Note: the PDK is modified. The flow below ran on ASAP7 with modified .lib files, in which the cells' delays, pin capacitances and power were randomly rescaled. The results are therefore not those of the original ASAP7. The other PDK files (.lef, .gds, wire RC) are unchanged.

### src/rtl/led_disp_pkg.sv
// led_disp_pkg: arbiter state type, scan constants and hex-to-segment encoder for led_display_arbiter (no ports)
package led_disp_pkg;
    typedef enum logic {IDLE, HOLD} arb_state_t;
    localparam int PHASE_W = 3;
    localparam logic [7:0] SEG_BLANK = 8'h00;
    localparam logic [7:0] SEG_0 = 8'hFC;
    localparam logic [7:0] SEG_1 = 8'h60;
    localparam logic [7:0] SEG_2 = 8'hDA;
    localparam logic [7:0] SEG_3 = 8'hF2;
    localparam logic [7:0] SEG_4 = 8'h66;
    localparam logic [7:0] SEG_5 = 8'hB6;
    localparam logic [7:0] SEG_6 = 8'hBE;
    localparam logic [7:0] SEG_7 = 8'hE0;
    localparam logic [7:0] SEG_8 = 8'hFE;
    localparam logic [7:0] SEG_9 = 8'hF6;
    localparam logic [7:0] SEG_A = 8'hEE;
    localparam logic [7:0] SEG_B = 8'h3E;
    localparam logic [7:0] SEG_C = 8'h9C;
    localparam logic [7:0] SEG_D = 8'h7A;
    localparam logic [7:0] SEG_E = 8'h9E;
    localparam logic [7:0] SEG_F = 8'h8E;
    localparam logic [7:0] SEG_HEX [16] = '{SEG_0, SEG_1, SEG_2, SEG_3, SEG_4, SEG_5, SEG_6, SEG_7,
                                           SEG_8, SEG_9, SEG_A, SEG_B, SEG_C, SEG_D, SEG_E, SEG_F};
    localparam logic [3:0] SEL_DEAD = 4'b0000;
    localparam logic [3:0] SEL_DIGIT [4] = '{4'b1000, 4'b0100, 4'b0010, 4'b0001};
    function automatic logic [7:0] seg_encode(input logic [3:0] nibble);
        return SEG_HEX[nibble];
    endfunction
endpackage

### src/rtl/led_display_arbiter_if.sv
// led_display_arbiter_if: requester bus and display pins; master = requesters/board side, slave = arbiter
interface led_display_arbiter_if #(parameter int NUM_REQ = 4);
    logic [NUM_REQ-1:0]    req;
    logic [16*NUM_REQ-1:0] value;
    logic [NUM_REQ-1:0]    grant;
    logic [15:0]           shown_value;
    logic [7:0]            digitcode;
    logic [3:0]            selectors;
    modport master (output req, value, input grant, shown_value, digitcode, selectors);
    modport slave (input req, value, output grant, shown_value, digitcode, selectors);
endinterface

### src/rtl/led_rr_arbiter.sv
// led_rr_arbiter: round-robin grant with minimum dwell; ports clock, reset, req in, grant/owner/next_owner/load out
module led_rr_arbiter
    import led_disp_pkg::*;
#(
    parameter int NUM_REQ = 4,
    parameter int DWELL = 1024,
    localparam int IDX_W = $clog2(NUM_REQ)
) (
    input  logic               clock,
    input  logic               reset,
    input  logic [NUM_REQ-1:0] req,
    output logic [NUM_REQ-1:0] grant,
    output logic [IDX_W-1:0]   owner,
    output logic [IDX_W-1:0]   next_owner,
    output logic               load
);
    localparam int DW_W = $clog2(DWELL + 1);
    arb_state_t state, state_n;
    logic [DW_W-1:0] dwell;
    logic found;
    // owner doubles as the last-owner pointer while idle; the search wraps all the way
    // round so a lone requesting owner finds itself and keeps the grant
    always_comb begin
        next_owner = owner;
        found = 1'b0;
        for (int i = 1; i <= NUM_REQ; i++) begin
            if (!found && req[(int'(owner) + i) % NUM_REQ]) begin
                next_owner = IDX_W'((int'(owner) + i) % NUM_REQ);
                found = 1'b1;
            end
        end
    end
    // load marks every grant change, including the drop back to idle
    always_comb begin
        state_n = |req ? HOLD : IDLE;
        load = (state == IDLE) ? |req : (!req[owner] || (dwell == DW_W'(DWELL) && next_owner != owner));
    end
    always_ff @(posedge clock or posedge reset) begin
        if (reset) begin
            state <= IDLE;
            grant <= '0;
            owner <= IDX_W'(NUM_REQ - 1);
            dwell <= '0;
        end else begin
            state <= state_n;
            if (load) begin
                grant <= |req ? NUM_REQ'(1) << next_owner : '0;
                owner <= next_owner;
                dwell <= '0;
            end else if (state == HOLD && dwell != DW_W'(DWELL)) begin
                dwell <= dwell + 1'b1;
            end
        end
    end
endmodule

### src/rtl/led_display_arbiter.sv
// led_display_arbiter: shares a 4-digit 7-seg display between requesters with dead-time digit scan
// Ports: clock, reset (async, active-high), bus (slave: req/value in; grant/shown_value/digitcode/selectors out)
// Build option LED_DISP_ACTIVE_LOW_EN inverts digitcode and selectors for common-anode boards.
module led_display_arbiter
    import led_disp_pkg::*;
#(
    parameter int NUM_REQ = 4,
    parameter int DWELL = 1024,
    parameter int SCAN_DIV = 4
) (
    input logic clock,
    input logic reset,
    led_display_arbiter_if.slave bus
);
    localparam int IDX_W = $clog2(NUM_REQ);
    localparam int PRE_W = SCAN_DIV > 1 ? $clog2(SCAN_DIV) : 1;
`ifdef LED_DISP_ACTIVE_LOW_EN
    localparam logic INV = 1'b1;
`else
    localparam logic INV = 1'b0;
`endif
    logic [IDX_W-1:0]   owner, next_owner;
    logic               load, tick, active;
    logic [PRE_W-1:0]   pre;
    logic [PHASE_W-1:0] phase;
    logic [15:0]        shown;
    logic [3:0]         nibble, sel_n;
    logic [7:0]         code_n;
    led_rr_arbiter #(.NUM_REQ(NUM_REQ), .DWELL(DWELL)) u_arb (
        .clock(clock), .reset(reset), .req(bus.req), .grant(bus.grant),
        .owner(owner), .next_owner(next_owner), .load(load)
    );
    // even phase 2k is dead time for digit k, odd phase 2k+1 lights it; digit 0 is the top nibble
    always_comb begin
        tick = pre == PRE_W'(SCAN_DIV - 1);
        active = |bus.grant;
        nibble = 4'(shown >> {~phase[2:1], 2'b00});
        code_n = active ? seg_encode(nibble) : SEG_BLANK;
        sel_n = (active && phase[0]) ? SEL_DIGIT[phase[2:1]] : SEL_DEAD;
    end
    assign bus.shown_value = shown;
    // value is latched only at frame boundaries so a frame never mixes two values
    always_ff @(posedge clock or posedge reset) begin
        if (reset) begin
            pre <= '0;
            phase <= '0;
            shown <= '0;
        end else if (load) begin
            pre <= '0;
            phase <= '0;
            shown <= bus.value[{next_owner, 4'b0000} +: 16];
        end else begin
            pre <= tick ? '0 : pre + 1'b1;
            if (tick) phase <= phase + 1'b1;
            if (tick && &phase && active) shown <= bus.value[{owner, 4'b0000} +: 16];
        end
    end
    always_ff @(posedge clock or posedge reset) begin
        if (reset) begin
            bus.digitcode <= {8{INV}};
            bus.selectors <= {4{INV}};
        end else begin
            bus.digitcode <= code_n ^ {8{INV}};
            bus.selectors <= sel_n ^ {4{INV}};
        end
    end
endmodule

### src/flat_wrapper.sv
// flat-port wrapper written by rule: the top's interface ports become plain ports
module led_display_arbiter_flat import led_disp_pkg::*;
#(
    parameter int NUM_REQ = 4,
    parameter int DWELL = 1024,
    parameter int SCAN_DIV = 4
)
  (clock, reset, bus_req, bus_value, bus_grant, bus_shown_value, bus_digitcode, bus_selectors);
  led_display_arbiter_if #(.NUM_REQ(NUM_REQ)) bus_i ();
  input logic clock;
  input logic reset;
  input wire logic [$bits(bus_i.req)-1:0] bus_req;
  input wire logic [$bits(bus_i.value)-1:0] bus_value;
  output wire logic [$bits(bus_i.grant)-1:0] bus_grant;
  output wire logic [$bits(bus_i.shown_value)-1:0] bus_shown_value;
  output wire logic [$bits(bus_i.digitcode)-1:0] bus_digitcode;
  output wire logic [$bits(bus_i.selectors)-1:0] bus_selectors;
  assign bus_i.req = bus_req;
  assign bus_i.value = bus_value;
  assign bus_grant = bus_i.grant;
  assign bus_shown_value = bus_i.shown_value;
  assign bus_digitcode = bus_i.digitcode;
  assign bus_selectors = bus_i.selectors;
  led_display_arbiter #(.NUM_REQ(NUM_REQ), .DWELL(DWELL), .SCAN_DIV(SCAN_DIV)) u_core (.clock(clock), .reset(reset), .bus(bus_i));
endmodule
### config.mk
export PLATFORM = asap7
export DESIGN_NAME = led_display_arbiter_flat
export DESIGN_NICKNAME = d
export VERILOG_FILES = /design/src/rtl/led_disp_pkg.sv /design/src/rtl/led_display_arbiter_if.sv /design/src/rtl/led_rr_arbiter.sv /design/src/rtl/led_display_arbiter.sv /design/src/flat_wrapper.sv
export SDC_FILE = /design/constraint.sdc
export NUM_CORES = 1
export LEC_CHECK = 0
export BC_NLDM_LIB_FILES = /design/modified/asap7sc7p5t_AO_RVT_FF_nldm_211120.lib /design/modified/asap7sc7p5t_INVBUF_RVT_FF_nldm_220122.lib /design/modified/asap7sc7p5t_OA_RVT_FF_nldm_211120.lib /design/modified/asap7sc7p5t_SIMPLE_RVT_FF_nldm_211120.lib /design/modified/asap7sc7p5t_SEQ_RVT_FF_nldm_220123.lib
export CAP_MARGIN = 5
export CORE_MARGIN = 1
export CORE_UTILIZATION = 38
export CORNER = BC
export CTS_CLUSTER_DIAMETER = 20
export DETAILED_ROUTE_END_ITERATION = 7
export DONT_BUFFER_PORTS = 1
export GPL_ROUTABILITY_DRIVEN = 0
export SYNTH_ARGS = -nofsm -noshare
export SYNTH_HDL_FRONTEND = slang
export SYNTH_SLANG_ARGS = --single-unit
export TNS_END_PERCENT = 10
### constraint.sdc
# times in ps, capacitances in fF
create_clock -name clock -period 220 [get_ports clock]
set_input_delay 11 -clock clock [delete_from_list [all_inputs] [get_ports clock]]
set_output_delay 11 -clock clock [all_outputs]
set_load 10 [all_outputs]
### asap7_excerpts/config.mk
# Excerpt of asap7/config.mk
# The design's config.mk overrides what is set with ?=.
export DONT_USE_CELLS          = *x1p*_ASAP7* *xp*_ASAP7*
export DONT_USE_CELLS          += SDF* ICG*
export PLACE_DENSITY ?= 0.60
export MIN_ROUTING_LAYER       ?= M2
export MIN_CLK_ROUTING_LAYER   ?= M4
export MAX_ROUTING_LAYER       ?= M7
### asap7_excerpts/tech.lef
# Excerpt of asap7/lef/asap7_tech_1x_201209.lef
LAYER M1
  TYPE ROUTING ;
  DIRECTION VERTICAL ;
  PITCH 0.036 ;
  WIDTH 0.018 ;
END M1
LAYER M2
  TYPE ROUTING ;
  DIRECTION HORIZONTAL ;
  WIDTH 0.018 ;
  PITCH 0.045 0.036 ;
END M2
LAYER M3
  TYPE ROUTING ;
  DIRECTION VERTICAL ;
  PITCH 0.036 ;
  WIDTH 0.018 ;
END M3
LAYER M4
  TYPE ROUTING ;
  DIRECTION HORIZONTAL ;
  PITCH 0.048 ;
  WIDTH 0.024 ;
END M4
LAYER M5
  TYPE ROUTING ;
  DIRECTION VERTICAL ;
  PITCH 0.048 ;
  WIDTH 0.024 ;
END M5
LAYER M6
  TYPE ROUTING ;
  DIRECTION HORIZONTAL ;
  PITCH 0.064 ;
  WIDTH 0.032 ;
END M6
LAYER M7
  TYPE ROUTING ;
  DIRECTION VERTICAL ;
  PITCH 0.064 ;
  WIDTH 0.032 ;
  TYPE ROUTING ;
  DIRECTION VERTICAL ;
END M7
# Excerpt of asap7/lef/asap7sc7p5t_28_R_1x_220121a.lef
SITE asap7sc7p5t
  CLASS CORE ;
  SIZE 0.054 BY 0.270 ;
END asap7sc7p5t
### asap7_excerpts/setRC.tcl
# Excerpt of asap7/setRC.tcl
# Resistance in kohm and capacitance in fF, per um of wire. Final timing uses extracted values instead.
set_layer_rc -layer M2 -resistance 4.62311E-02 -capacitance 1.84542E-01
set_layer_rc -layer M3 -resistance 3.63251E-02 -capacitance 1.53955E-01
set_layer_rc -layer M4 -resistance 2.03083E-02 -capacitance 1.89434E-01
set_layer_rc -layer M5 -resistance 1.93005E-02 -capacitance 1.71593E-01
set_layer_rc -layer M6 -resistance 1.18619E-02 -capacitance 1.76146E-01
set_layer_rc -layer M7 -resistance 1.25311E-02 -capacitance 1.47030E-01
set_wire_rc -signal -resistance 3.23151E-02 -capacitance 1.73323E-01
set_wire_rc -clock -resistance 5.13971E-02 -capacitance 1.44549E-01
### asap7_excerpts/modified/cells.lib
/* Modified .lib (not the original ASAP7 values) */
/* An excerpt, not the whole library; the values are the modified ones that the flow read. Cells:
   for some kinds of gate, the type with the most instances after synthesis (run 1). Some cells of
   the worst setup path after synthesis (run 1) are included. Delay tables are given for some arcs
   of that path, cut to the rows and columns near its slews and loads. Where several tables fit an
   arc's edges, the slowest sets its delay; tables that set no delay on this path are left out.
   Further tables are examples, with their first few index points only. Units and nominal
   conditions, the same in each file, are given once. Other cells, attributes and tables are
   omitted. */
/* /design/modified/asap7sc7p5t_AO_RVT_FF_nldm_211120.lib (modified) */
library (asap7sc7p5t_AO_RVT_FF_nldm_211120) {
  delay_model : table_lookup;
  capacitive_load_unit (1,ff);
  leakage_power_unit : "1pW";
  time_unit : "1ps";
  voltage_unit : "1V";
  nom_voltage : 0.77;
  lu_table_template (delay_template_7x7_x1) {
    variable_1 : input_net_transition;
    variable_2 : total_output_net_capacitance;
  }
  cell (AO21x1_ASAP7_75t_R) {
    area : 0.08748;
    leakage_power () {
      value : 45.1083;
    }
    pin (Y) {
      direction : output;
      function : "(A1 * A2) + (B)";
      timing () {
        related_pin : "A2";
        timing_sense : positive_unate;
        timing_type : combinational;
        cell_fall (delay_template_7x7_x1) {
          index_1 ("5, 10");
          index_2 ("0.72, 1.44");
          values ( \
            "12.7093, 14.7496", \
            "14.0011, 16.0337" \
          );
        }
      }
    }
    pin (A1) {
      direction : input;
      capacitance : 0.496006;
    }
    pin (A2) {
      direction : input;
      capacitance : 0.507338;
    }
    pin (B) {
      direction : input;
      capacitance : 0.50757;
    }
  }
}
/* /design/modified/asap7sc7p5t_INVBUF_RVT_FF_nldm_220122.lib (modified) */
library (asap7sc7p5t_INVBUF_RVT_FF_nldm_211120) {
  lu_table_template (delay_template_7x7_x1) {
    variable_1 : input_net_transition;
    variable_2 : total_output_net_capacitance;
  }
  cell (BUFx2_ASAP7_75t_R) {
    area : 0.0729;
    leakage_power () {
      value : 64.3642;
    }
    pin (Y) {
      direction : output;
      function : "A";
      timing () {
        related_pin : "A";
        timing_sense : positive_unate;
        timing_type : combinational;
        cell_rise (delay_template_7x7_x1) {
          index_1 ("5, 10");
          index_2 ("1.44, 2.88");
          values ( \
            "8.46978, 9.99623", \
            "9.4875, 11.0101" \
          );
        }
      }
    }
    pin (A) {
      direction : input;
      capacitance : 0.640517;
    }
  }
  cell (INVx1_ASAP7_75t_R) {
    area : 0.04374;
    leakage_power () {
      value : 29.0284;
    }
    pin (Y) {
      direction : output;
      function : "!A";
      timing () {
        related_pin : "A";
        timing_sense : negative_unate;
        timing_type : combinational;
        cell_fall (delay_template_7x7_x1) {
          index_1 ("10, 20");
          index_2 ("2.88, 5.76, 11.52");
          values ( \
            "9.32315, 14.7392, 25.6297", \
            "11.7743, 17.4243, 28.237" \
          );
        }
      }
    }
    pin (A) {
      direction : input;
      capacitance : 0.724739;
    }
  }
}
/* /design/modified/asap7sc7p5t_OA_RVT_FF_nldm_211120.lib (modified) */
library (asap7sc7p5t_OA_RVT_FF_nldm_211120) {
  lu_table_template (delay_template_7x7_x1) {
    variable_1 : input_net_transition;
    variable_2 : total_output_net_capacitance;
  }
  power_lut_template (power_template_7x7_x1) {
    variable_1 : input_transition_time;
    variable_2 : total_output_net_capacitance;
  }
  cell (OA211x2_ASAP7_75t_R) {
    area : 0.11664;
    leakage_power () {
      value : 126.35;
    }
    pin (Y) {
      direction : output;
      function : "(A1 * B * C) + (A2 * B * C)";
      timing () {
        related_pin : "A2";
        timing_sense : positive_unate;
        timing_type : combinational;
        cell_fall (delay_template_7x7_x1) {
          index_1 ("5, 10, 20, 40, 80, 160");
          index_2 ("1.44, 2.88");
          values ( \
            "19.1452, 21.5508", \
            "20.2595, 22.6555", \
            "22.8904, 25.2867", \
            "27.7391, 30.1158", \
            "34.9776, 37.5", \
            "45.446, 48.2014" \
          );
        }
      }
      internal_power () {
        related_pin : "C";
        when : "(!A1 * A2 * B)";
        rise_power (power_template_7x7_x1) {
          index_1 ("5, 10, 20");
          index_2 ("1.44, 2.88");
          values ( \
            "0.249127, 0.25564", \
            "0.246817, 0.253109", \
            "0.243949, 0.249265" \
          );
        }
      }
    }
    pin (A1) {
      direction : input;
      capacitance : 0.481638;
    }
    pin (A2) {
      direction : input;
      capacitance : 0.507673;
    }
    pin (B) {
      direction : input;
      capacitance : 0.388945;
    }
    pin (C) {
      direction : input;
      capacitance : 0.398062;
    }
  }
}
/* /design/modified/asap7sc7p5t_SIMPLE_RVT_FF_nldm_211120.lib (modified) */
library (asap7sc7p5t_SIMPLE_RVT_FF_nldm_250407) {
  lu_table_template (delay_template_7x7) {
    variable_1 : input_net_transition;
    variable_2 : total_output_net_capacitance;
  }
  power_lut_template (power_template_7x7) {
    variable_1 : input_transition_time;
    variable_2 : total_output_net_capacitance;
  }
  cell (AND2x2_ASAP7_75t_R) {
    area : 0.08748;
    cell_leakage_power : 54.8337;
    leakage_power () {
      value : 54.8337;
    }
    pin (Y) {
      direction : output;
      function : "(A * B)";
      timing () {
        related_pin : "A";
        timing_sense : positive_unate;
        timing_type : combinational;
        cell_rise (delay_template_7x7) {
          index_1 ("5, 10");
          index_2 ("1.44, 2.88, 5.76");
          values ( \
            "14.0734, 16.4832, 20.6401", \
            "15.0128, 17.4203, 21.5717" \
          );
        }
      }
    }
    pin (A) {
      direction : input;
      capacitance : 0.458077;
    }
    pin (B) {
      direction : input;
      capacitance : 0.467379;
    }
  }
  cell (MAJx2_ASAP7_75t_R) {
    area : 0.13122;
    cell_leakage_power : 80.7536;
    leakage_power () {
      value : 80.7536;
    }
    pin (Y) {
      direction : output;
      function : "(A * B) + (A * C) + (B * C)";
      timing () {
        related_pin : "A";
        timing_sense : positive_unate;
        timing_type : combinational;
        cell_rise (delay_template_7x7) {
          index_1 ("5, 10, 20");
          index_2 ("1.44, 2.88, 5.76");
          values ( \
            "15.0712, 17.4029, 21.3918", \
            "16.3811, 18.7092, 22.6884", \
            "18.9722, 21.2934, 25.2633" \
          );
        }
      }
    }
    pin (A) {
      direction : input;
      capacitance : 0.712896;
    }
    pin (B) {
      direction : input;
      capacitance : 1.35076;
    }
    pin (C) {
      direction : input;
      capacitance : 1.16322;
    }
  }
  cell (NAND2x1_ASAP7_75t_R) {
    area : 0.08748;
    cell_leakage_power : 54.0369;
    leakage_power () {
      value : 54.0369;
    }
    pin (Y) {
      direction : output;
      function : "(!A) + (!B)";
      timing () {
        related_pin : "A";
        timing_sense : negative_unate;
        timing_type : combinational;
        cell_rise (delay_template_7x7) {
          index_1 ("5, 10, 20");
          index_2 ("0.72, 1.44");
          values ( \
            "6.5917, 8.29362", \
            "7.98488, 9.69697", \
            "10.4502, 12.4873" \
          );
        }
      }
    }
    pin (A) {
      direction : input;
      capacitance : 0.884764;
    }
    pin (B) {
      direction : input;
      capacitance : 0.886051;
    }
  }
  cell (NOR2x1_ASAP7_75t_R) {
    area : 0.08748;
    cell_leakage_power : 24.3126;
    leakage_power () {
      value : 24.3126;
    }
    pin (Y) {
      direction : output;
      function : "(!A * !B)";
      timing () {
        related_pin : "A";
        timing_sense : negative_unate;
        timing_type : combinational;
        cell_rise (delay_template_7x7) {
          index_1 ("5, 10, 20");
          index_2 ("0.72, 1.44");
          values ( \
            "6.72714, 8.60009", \
            "7.93548, 9.86821", \
            "9.49221, 11.7966" \
          );
        }
      }
    }
    pin (A) {
      direction : input;
      capacitance : 1.10033;
    }
    pin (B) {
      direction : input;
      capacitance : 1.11523;
    }
  }
  cell (OR3x1_ASAP7_75t_R) {
    area : 0.08748;
    cell_leakage_power : 50.2366;
    leakage_power () {
      value : 50.2366;
    }
    pin (Y) {
      direction : output;
      function : "(A) + (B) + (C)";
      timing () {
        related_pin : "A";
        timing_sense : positive_unate;
        timing_type : combinational;
        cell_rise (delay_template_7x7) {
          index_1 ("5, 10, 20");
          index_2 ("0.72, 1.44");
          values ( \
            "6.89002, 8.32561", \
            "7.86062, 9.29803", \
            "9.18638, 10.6445" \
          );
        }
      }
      internal_power () {
        related_pin : "C";
        rise_power (power_template_7x7) {
          index_1 ("5, 10");
          index_2 ("0.72, 1.44");
          values ( \
            "0.274963, 0.283961", \
            "0.268118, 0.275273" \
          );
        }
      }
    }
    pin (A) {
      direction : input;
      capacitance : 0.509882;
    }
    pin (B) {
      direction : input;
      capacitance : 0.478286;
    }
    pin (C) {
      direction : input;
      capacitance : 0.504089;
    }
  }
  cell (TIEHIx1_ASAP7_75t_R) {
    area : 0.04374;
    cell_leakage_power : 0.458368;
    leakage_power () {
      value : 0.458368;
    }
    pin (H) {
      direction : output;
      function : "1";
    }
  }
  cell (XNOR2x2_ASAP7_75t_R) {
    area : 0.16038;
    cell_leakage_power : 117.317;
    leakage_power () {
      value : 117.317;
    }
    pin (Y) {
      direction : output;
      function : "(A * B) + (!A * !B)";
      timing () {
        related_pin : "A";
        timing_sense : negative_unate;
        timing_type : combinational;
        when : "!B";
        cell_fall (delay_template_7x7) {
          index_1 ("20, 40, 80, 160");
          index_2 ("1.44, 2.88");
          values ( \
            "33.0331, 36.0346", \
            "36.8253, 39.8273", \
            "42.0326, 45.0283", \
            "48.9368, 51.9438" \
          );
        }
      }
    }
    pin (A) {
      direction : input;
      capacitance : 1.16882;
    }
    pin (B) {
      direction : input;
      capacitance : 1.09549;
    }
  }
}
/* /design/modified/asap7sc7p5t_SEQ_RVT_FF_nldm_220123.lib (modified) */
library (asap7sc7p5t_SEQ_RVT_FF_nldm_220123) {
  lu_table_template (delay_template_7x7) {
    variable_1 : input_net_transition;
    variable_2 : total_output_net_capacitance;
  }
  power_lut_template (passive_power_template_7x1) {
    variable_1 : input_transition_time;
  }
  cell (DFFASRHQNx1_ASAP7_75t_R) {
    area : 0.37908;
    leakage_power () {
      value : 137.283;
    }
    pin (QN) {
      direction : output;
      function : "IQN";
      timing () {
        related_pin : "CLK";
        timing_sense : non_unate;
        timing_type : rising_edge;
        cell_rise (delay_template_7x7) {
          index_1 ("5, 10");
          index_2 ("0.72, 1.44");
          values ( \
            "32.5106, 35.6187", \
            "33.8439, 36.9609" \
          );
        }
      }
    }
    pin (CLK) {
      direction : input;
      capacitance : 0.467931;
      internal_power () {
        when : "(!D * !RESETN * !SETN * !QN)";
        rise_power (passive_power_template_7x1) {
          index_1 ("5, 10, 20");
          values ( \
            "0.38133, 0.375812, 0.370468" \
          );
        }
      }
    }
    pin (D) {
      direction : input;
      capacitance : 0.579789;
    }
    pin (RESETN) {
      direction : input;
      capacitance : 0.746705;
    }
    pin (SETN) {
      direction : input;
      capacitance : 1.08295;
    }
    ff (IQN,IQNN) {
      clear : "!SETN";
      clocked_on : "CLK";
      next_state : "!D";
      preset : "!RESETN";
    }
  }
}
Results with the modified .lib:
The excerpt's cells in the synthesized netlist (run 1):

Cells by type
* INVx1: number 82, area of all instances 3.587 um^2
* OR3x1: number 62, area of all instances 5.424 um^2
* NAND2x1: number 53, area of all instances 4.636 um^2
* DFFASRHQNx1: number 50, area of all instances 18.954 um^2
* OA211x2: number 44, area of all instances 5.132 um^2
* AND2x2: number 39, area of all instances 3.412 um^2
* BUFx2: number 33, area of all instances 2.406 um^2
* AO21x1: number 10, area of all instances 0.875 um^2
* NOR2x1: number 9, area of all instances 0.787 um^2
* XNOR2x2: number 4, area of all instances 0.642 um^2
* MAJx2: number 1, area of all instances 0.131 um^2
* TIEHIx1: number 1, area of all instances 0.044 um^2
* types not in the excerpt (24): number 151, area of all instances 17.132 um^2
* total: number 539, area of all instances 63.161 um^2

Cell delays on the worst setup path before layout (run 1):

OpenSTA, ideal clock, no wires.

* kind: register to register
* launch clock arrival: 0.0 ps

Arc by arc
* DFFASRHQNx1: arc CLK to QN, transitions rise to rise, slew at the input 0.0 ps, load 1.18 fF, cell delay 33.2 ps, arrival at the output 33.2 ps
* INVx1: arc A to Y, transitions rise to fall, slew at the input 14.7 ps, load 10.51 fF, cell delay 24.9 ps, arrival at the output 58.1 ps
* OA211x2: arc A2 to Y, transitions fall to fall, slew at the input 43.3 ps, load 1.50 fF, cell delay 28.4 ps, arrival at the output 86.5 ps
* AOI21x1: arc B to Y, transitions fall to rise, slew at the input 9.8 ps, load 7.09 fF, cell delay 23.9 ps, arrival at the output 110.4 ps
* XNOR2x2: arc A to Y, transitions rise to fall, slew at the input 42.9 ps, load 0.51 fF, cell delay 35.3 ps, arrival at the output 145.7 ps
* AO21x1: arc A2 to Y, transitions fall to fall, slew at the input 8.1 ps, load 0.51 fF, cell delay 12.9 ps, arrival at the output 158.6 ps
* OA211x2: arc A2 to Y, transitions fall to fall, slew at the input 5.8 ps, load 0.58 fF, cell delay 17.9 ps, arrival at the output 176.5 ps

* data arrival time: 176.5 ps
* required time: 215.1 ps
* slack: 38.6 ps

Results with the modified .lib:
==> impl_metrics.yaml, run 1 <==
sta:
  finalSetupTns_ps: 0
  whs_ps: -3.17
  fin_skew_ps: 2.69
  finalCriticalPeriod_ps: 205
  slew_violations: 0
  finalCritPeriodShare_pct: 93.3
  setup_violations: 0
  max_clock_freq_ghz: 4.87
  relSlewSlack_pct: 63.5
  hold_viol: 4
  tightestPinTransition_ps: 117
  rsz0062_at_grt: "no"
worst_setup_path:
  crit_required_ps: 237
  reg2regPathDepth: 8
  rrSetupSlack_ps: 15
  critPathCaptureType: "flip-flop"
  worstSetupStartpointType: "flip-flop"
  critPathKind: "reg -> reg"
  r2r_start: "u_core.u_arb.owner[1]"
  r2r_end: "u_core.bus.shown_value[6]"
  worstPathArrival_ps: 222
  worstPathMaxFanout: 30
min_path:
  hp-class: "in -> async"
final_layout:
  utilization_pct: 42.0
  area_growth_pct: 8.33
  fillers: 846
  final_net_count: 657
  drive_gt1_share_pct: 31.3
  n_antenna_cell: 0
floorplan:
  rows: 47
  coreArea_um2: 163
  start_util_pct: 38.7
  die_width_um: 14.9
  ios: 102
  dieArea_um2: 222
  die_y_um: 14.9
detailed_routing:
  wl_mm: 1.44
  via_per_inst: 7.12
  drt_iter0_markers: 97
  wl_per_cell_um: 2.11
  via_count: 4856
  ant_nets: 0
  drtPass1Iterations: 4
  drc_errors: 0
clocking:
  cts.clk_slew.worst_paths_ps: 14
  cts_max_level: 2
  cts_tree: "done"
  numClockSinks: 50
  cts-root-buf: "BUFx4"
  clk_latency_ps: 28
  cts_buffer_depth: 2
  cts_setup_buffers: 0
  postCtsHoldBufs: 8
  cts_made_buffers: 5
  ctsResizeCount: 0
global_route:
  grt-ovfl-total: 0
  first_global_vias: 4423
  grt.total_usage_pct: 7.74
  grt_pass1_wl_mm: 2.26
  grt_max_degree: 64
yosys:
  synth.cell_area_um2: 63.2
  synth_cell_types: 36
  synth_common_cells: "82 x INVx1, 62 x OR3x1, 53 x NAND2x1"
  synth_flop_cell: "DFFASRHQNx1"
  synth.most_common_cell: "INVx1"
  syn_avg_cell_area_um2: 0.117
  ys_seq_area_share_pct: 30.0
  async_reset_ff_share_pct: 100
  synth_warnings: 1
  postSynthCellCount: 539
  synth-seq-cells: 50
  yosys.area.top_type_share_pct: 30.0
  yosys.area.top_type: "DFFASRHQNx1"
  synth_area_leaders: "DFFASRHQNx1 30%, OR3x1 8.6%, OA211x2 8.1%, NAND2x1 7.3%, INVx1 5.7%"
pwr:
  p_per_area_nw_per_um2: 40700
  ir_worst_vdd_v: 0.0101
  p_leak_nw: 28.7
flow_run:
  drv_cap: 0
run_status:
  violations: "hold timing"
  status: "finished, violations left"
place:
  hpwl_mm: 1.09
  port_buffers: 0
-- report_power, final --
group / total [mW] / leakage [nW] / switching (mW) / internal, mW
combinational: 1.97 / 24.3 / 1.09 / 0.874
clock: 0.161 / 0.389 / 0.104 / 0.0574
sequential: 0.654 / 4.01 / 0.106 / 0.549
-- critical path, stage by stage (launching register included) --
cell and delay (ps):
DFFASRHQNx1 53, INVx1 21, AND2x2 18, AOI221x1 23
BUFx3 19, OR3x1 19, NAND2x1 6, BUFx2 8
OA22x2 13
-- layout by cell type, fill, tap and decap left out, types with 2 or more instances in the layout --
master / netlist / final
AND2x2: 39 / 39
AND2x4: 3 / 3
AND3x1: 29 / 29
AND3x2: 4 / 4
AND4x1: 6 / 6
AO21x1: 10 / 10
AO221x1: 2 / 2
AO31x2: 8 / 8
AOI21x1: 6 / 6
AOI221x1: 2 / 2
BUFx2: 33 / 11
BUFx3: 5 / 21
BUFx4: 0 / 5
BUFx6f: 2 / 2
DFFASRHQNx1: 50 / 50
INVx1: 82 / 82
NAND2x1: 53 / 53
NOR2x1: 9 / 9
OA211x2: 44 / 44
OA21x2: 24 / 24
OA22x2: 3 / 3
OAI21x1: 19 / 19
OAI22x1: 2 / 2
OR2x2: 12 / 12
OR3x1: 62 / 62
OR4x1: 14 / 14
OR5x1: 3 / 3
TIEHIx1: 1 / 50
XNOR2x2: 4 / 4
-- layer usage --
| layer | part of all wire (%) | global-route usage [%] | wire length, µm | up-vias |
|---|---|---|---|---|
| M7 | 0 | 0 | 0 | - |
| M6 | 0 | 0 | 0 | 0 |
| M5 | 5.3 | 2.86 | 76 | 0 |
| M4 | 12 | 3.37 | 169 | 54 |
| M3 | 45 | 14.5 | 654 | 338 |
| M2 | 38 | 17.3 | 541 | 2584 |
| M1 | - | - | - | 1880 |
-- sequential cells by signal, summed over array words and instances, names as in the netlist --
name,count
u_core.bus.selectors,4
u_core.u_arb.owner,2
u_core.bus.shown_value,16
u_core.u_arb.state,1
u_core.bus.digitcode,7
u_core.u_arb.grant,4
u_core.phase,3
u_core.u_arb.dwell,11
u_core.pre,2
-- kinds of logic (layout without fill, tap and decap cells) --
group / after synthesis / after routing / synth area share [%]
AO/OA/AOI/OAI: 123 / 123 / 23.9
XOR/XNOR: 5 / 5 / 1.27
adder cells (fa/ha/maj): 1 / 1 / 0.208
buffers and inverters: 122 / 122 / 10.6
flip-flops: 50 / 50 / 30.0
other: 2 / 51 / 0.139
AND/OR/NAND/NOR: 236 / 236 / 33.8
-- worst max path at each step --
| stage | startpoint | end | slack [ps] | cells after the start |
|---|---|---|---|---|
| 6_report | u_core.u_arb.owner[1] | u_core.bus.shown_value[6] | 15 | 8 |
| 3_3_place_gp | u_core.u_arb.owner[1] | u_core.bus.shown_value[10] | 27 | 7 |
| 3_5_place_dp | u_core.u_arb.owner[1] | u_core.bus.shown_value[12] | 24 | 7 |
| 5_1_grt | u_core.u_arb.owner[1] | u_core.bus.shown_value[6] | 10 | 8 |
| 2_1_floorplan | u_core.bus.shown_value[2] | u_core.bus.digitcode[7] | 39 | 6 |
| 4_1_cts | u_core.u_arb.owner[1] | u_core.bus.shown_value[12] | 22 | 7 |
-- through the flow --
stage / worst slack, ps / cell area, µm² / hold WS (ps) / std cells / total power, mW
floorplan: 38.6 / 65.3 / 16.3 / 588 / 2.48
global placement: 27.3 / 67.0 / 18.6 / 665 / 2.60
detailed placement: 23.6 / 67.0 / 19.4 / 665 / 2.62
CTS: 21.6 / 68.4 / 0.112 / 681 / 2.79
global route: 10.2 / 68.4 / 0.0101 / 682 / 2.89
finish: 14.7 / 68.4 / -3.17 / 682 / 2.78
-- area by class of cell --
cell class	instances	area [µm²]	share of cell area, %
Tap cell	94	2.74	4.01
Timing Repair Buffer	32	2.78	4.07
Tie cell	51	2.23	3.26
Multi-Input combinational cell	365	37.4	54.7
Clock inverter	1	0.0729	0.107
Sequential cell	50	19.0	27.7
Clock buffer	7	0.656	0.959
Inverter	82	3.59	5.24
Power figures use the tool's default switching activity.
==> run 2: changes to the inputs <==
Settings changed: GPL_TIMING_DRIVEN from default to 0.
Results with the modified .lib:
==> impl_metrics.yaml, run 2 (synthesis results as in run 1) <==
detailed_routing:
  drc_errors: 0
  wl_mm: 1.55
  via_count: 4929
  drtPass1Iterations: 4
  drt_iter0_markers: 112
  wl_per_cell_um: 2.22
  via_per_inst: 7.06
  ant_nets: 0
sta:
  finalSetupTns_ps: 0
  whs_ps: 1.64
  max_clock_freq_ghz: 5.03
  rsz0062_at_grt: "no"
  fin_skew_ps: 2.44
  setup_violations: 0
  finalCritPeriodShare_pct: 90.4
  relSlewSlack_pct: 59.1
  finalCriticalPeriod_ps: 199
  hold_viol: 0
  slew_violations: 0
  tightestPinTransition_ps: 131
clocking:
  cts-root-buf: "BUFx4"
  clk_latency_ps: 29
  cts_max_level: 2
  ctsResizeCount: 0
  numClockSinks: 50
  cts.clk_slew.worst_paths_ps: 13
  cts_tree: "done"
  cts_buffer_depth: 2
  cts_made_buffers: 5
worst_setup_path:
  critPathCaptureType: "flip-flop"
  critical-path-slowest-cell: "DFFASRHQNx1"
  critPathKind: "reg -> reg"
  critPathTopFamily: "buffers and inverters"
  worstSetupStartpointType: "flip-flop"
  cpMostUsedCell: "BUFx2"
  rrSetupSlack_ps: 21
  critical_path.max_stage_delay_ps: 50
  reg2regPathDepth: 9
  worstPathMaxFanout: 10
  crit_chain: "INVx1, AND2x2, AO221x1, BUFx2, BUFx2, OR3x1, NAND2x1, BUFx2, OA22x2"
  r2r_start: "u_core.u_arb.owner[1]"
  critPathBufInv: 4
  crit_required_ps: 237
  worstPathArrival_ps: 216
  r2r_end: "u_core.bus.shown_value[6]"
final_layout:
  mostFrequentLayoutCells: "82 x INVx1, 62 x OR3x1, 53 x NAND2x1"
  final_common_cell: "INVx1"
  largest_reg_flops: 16
  fillers: 901
  final_net_count: 674
  utilization_pct: 42.7
  area_growth_pct: 10.4
  drive_gt1_share_pct: 33.1
  fin_area_um2: 69.7
  n_antenna_cell: 0
floorplan:
  die_y_um: 14.9
  ios: 102
  die_width_um: 14.9
  dieArea_um2: 222
  rows: 47
  coreArea_um2: 163
  start_util_pct: 38.7
global_route:
  grt_max_degree: 27
  first_global_vias: 4525
  top_usage_layer: "M2"
  grtUsagem2_pct: 18.1
  m3_usage_pct: 15.6
  grt-ovfl-total: 0
  grt.total_usage_pct: 8.29
  use_m4_pct: 3.84
  grt_pass1_wl_mm: 2.38
place:
  place_area_um2: 68.4
  port_buffers: 0
  hpwl_mm: 1.25
min_path:
  min_to: "u_core.bus.shown_value[8]"
  hp-start: "bus_value[56]"
  hp-class: "in -> reg"
  hold-path-cell-count: 2
pwr:
  p_per_area_nw_per_um2: 41100
  ir_worst_vdd_v: 0.00822
  finalPower_mw: 2.86
  p_leak_nw: 29.3
flow_run:
  drv_cap: 0
run_status:
  status: "finished, final reports clean"
-- run 2: power breakdown --
part           internal, mW  switching (mW)
registers             0.549           0.106
clock network        0.0647           0.102
logic                 0.903            1.14
total                  1.52            1.35
-- run 2: routing by layer --
layer / part of all wire, % / routed length, µm
M7: 0 / 0
M6: 0 / 0
M5: 5.7 / 89
M4: 13 / 204
M3: 45 / 694
M2: 36 / 564
-- run 2: worst max-delay path by stage --
stage / cells after the start / endpoint / startpoint
finish: 9 / u_core.bus.shown_value[6] / u_core.u_arb.owner[1]
global placement: 7 / u_core.bus.shown_value[11] / u_core.u_arb.dwell[0]
CTS: 9 / u_core.bus.shown_value[3] / u_core.u_arb.owner[1]
global route: 9 / u_core.bus.shown_value[6] / u_core.u_arb.owner[1]
floorplan: 6 / u_core.bus.digitcode[7] / u_core.bus.shown_value[2]
detailed placement: 7 / u_core.bus.shown_value[9] / u_core.u_arb.dwell[0]
-- run 2: stage by stage --
| step | setup slack (ps) | instances |
|---|---|---|
| finish | 21.0 | 698 |
| detailed placement | 26.4 | 683 |
| floorplan | 38.6 | 588 |
| CTS | 23.2 | 698 |
| global placement | 27.5 | 682 |
| global route | 14.9 | 698 |
-- run 2: area by class of cell --
class	instances	area (µm²)	area share, %
multi-input combinational	365	37.4	53.6
inverter	82	3.59	5.15
clock inverter	1	0.0729	0.105
buffer	40	3.13	4.50
tap	94	2.74	3.93
clock buffer	6	0.685	0.983
tie	51	2.23	3.20
timing repair buffer	9	0.904	1.30
sequential	50	19.0	27.2
-- run 2: timing repair --
item,CTS,global route
hold buffers,8,0
setup buffers,0,0
hold endpoints to repair,8,0
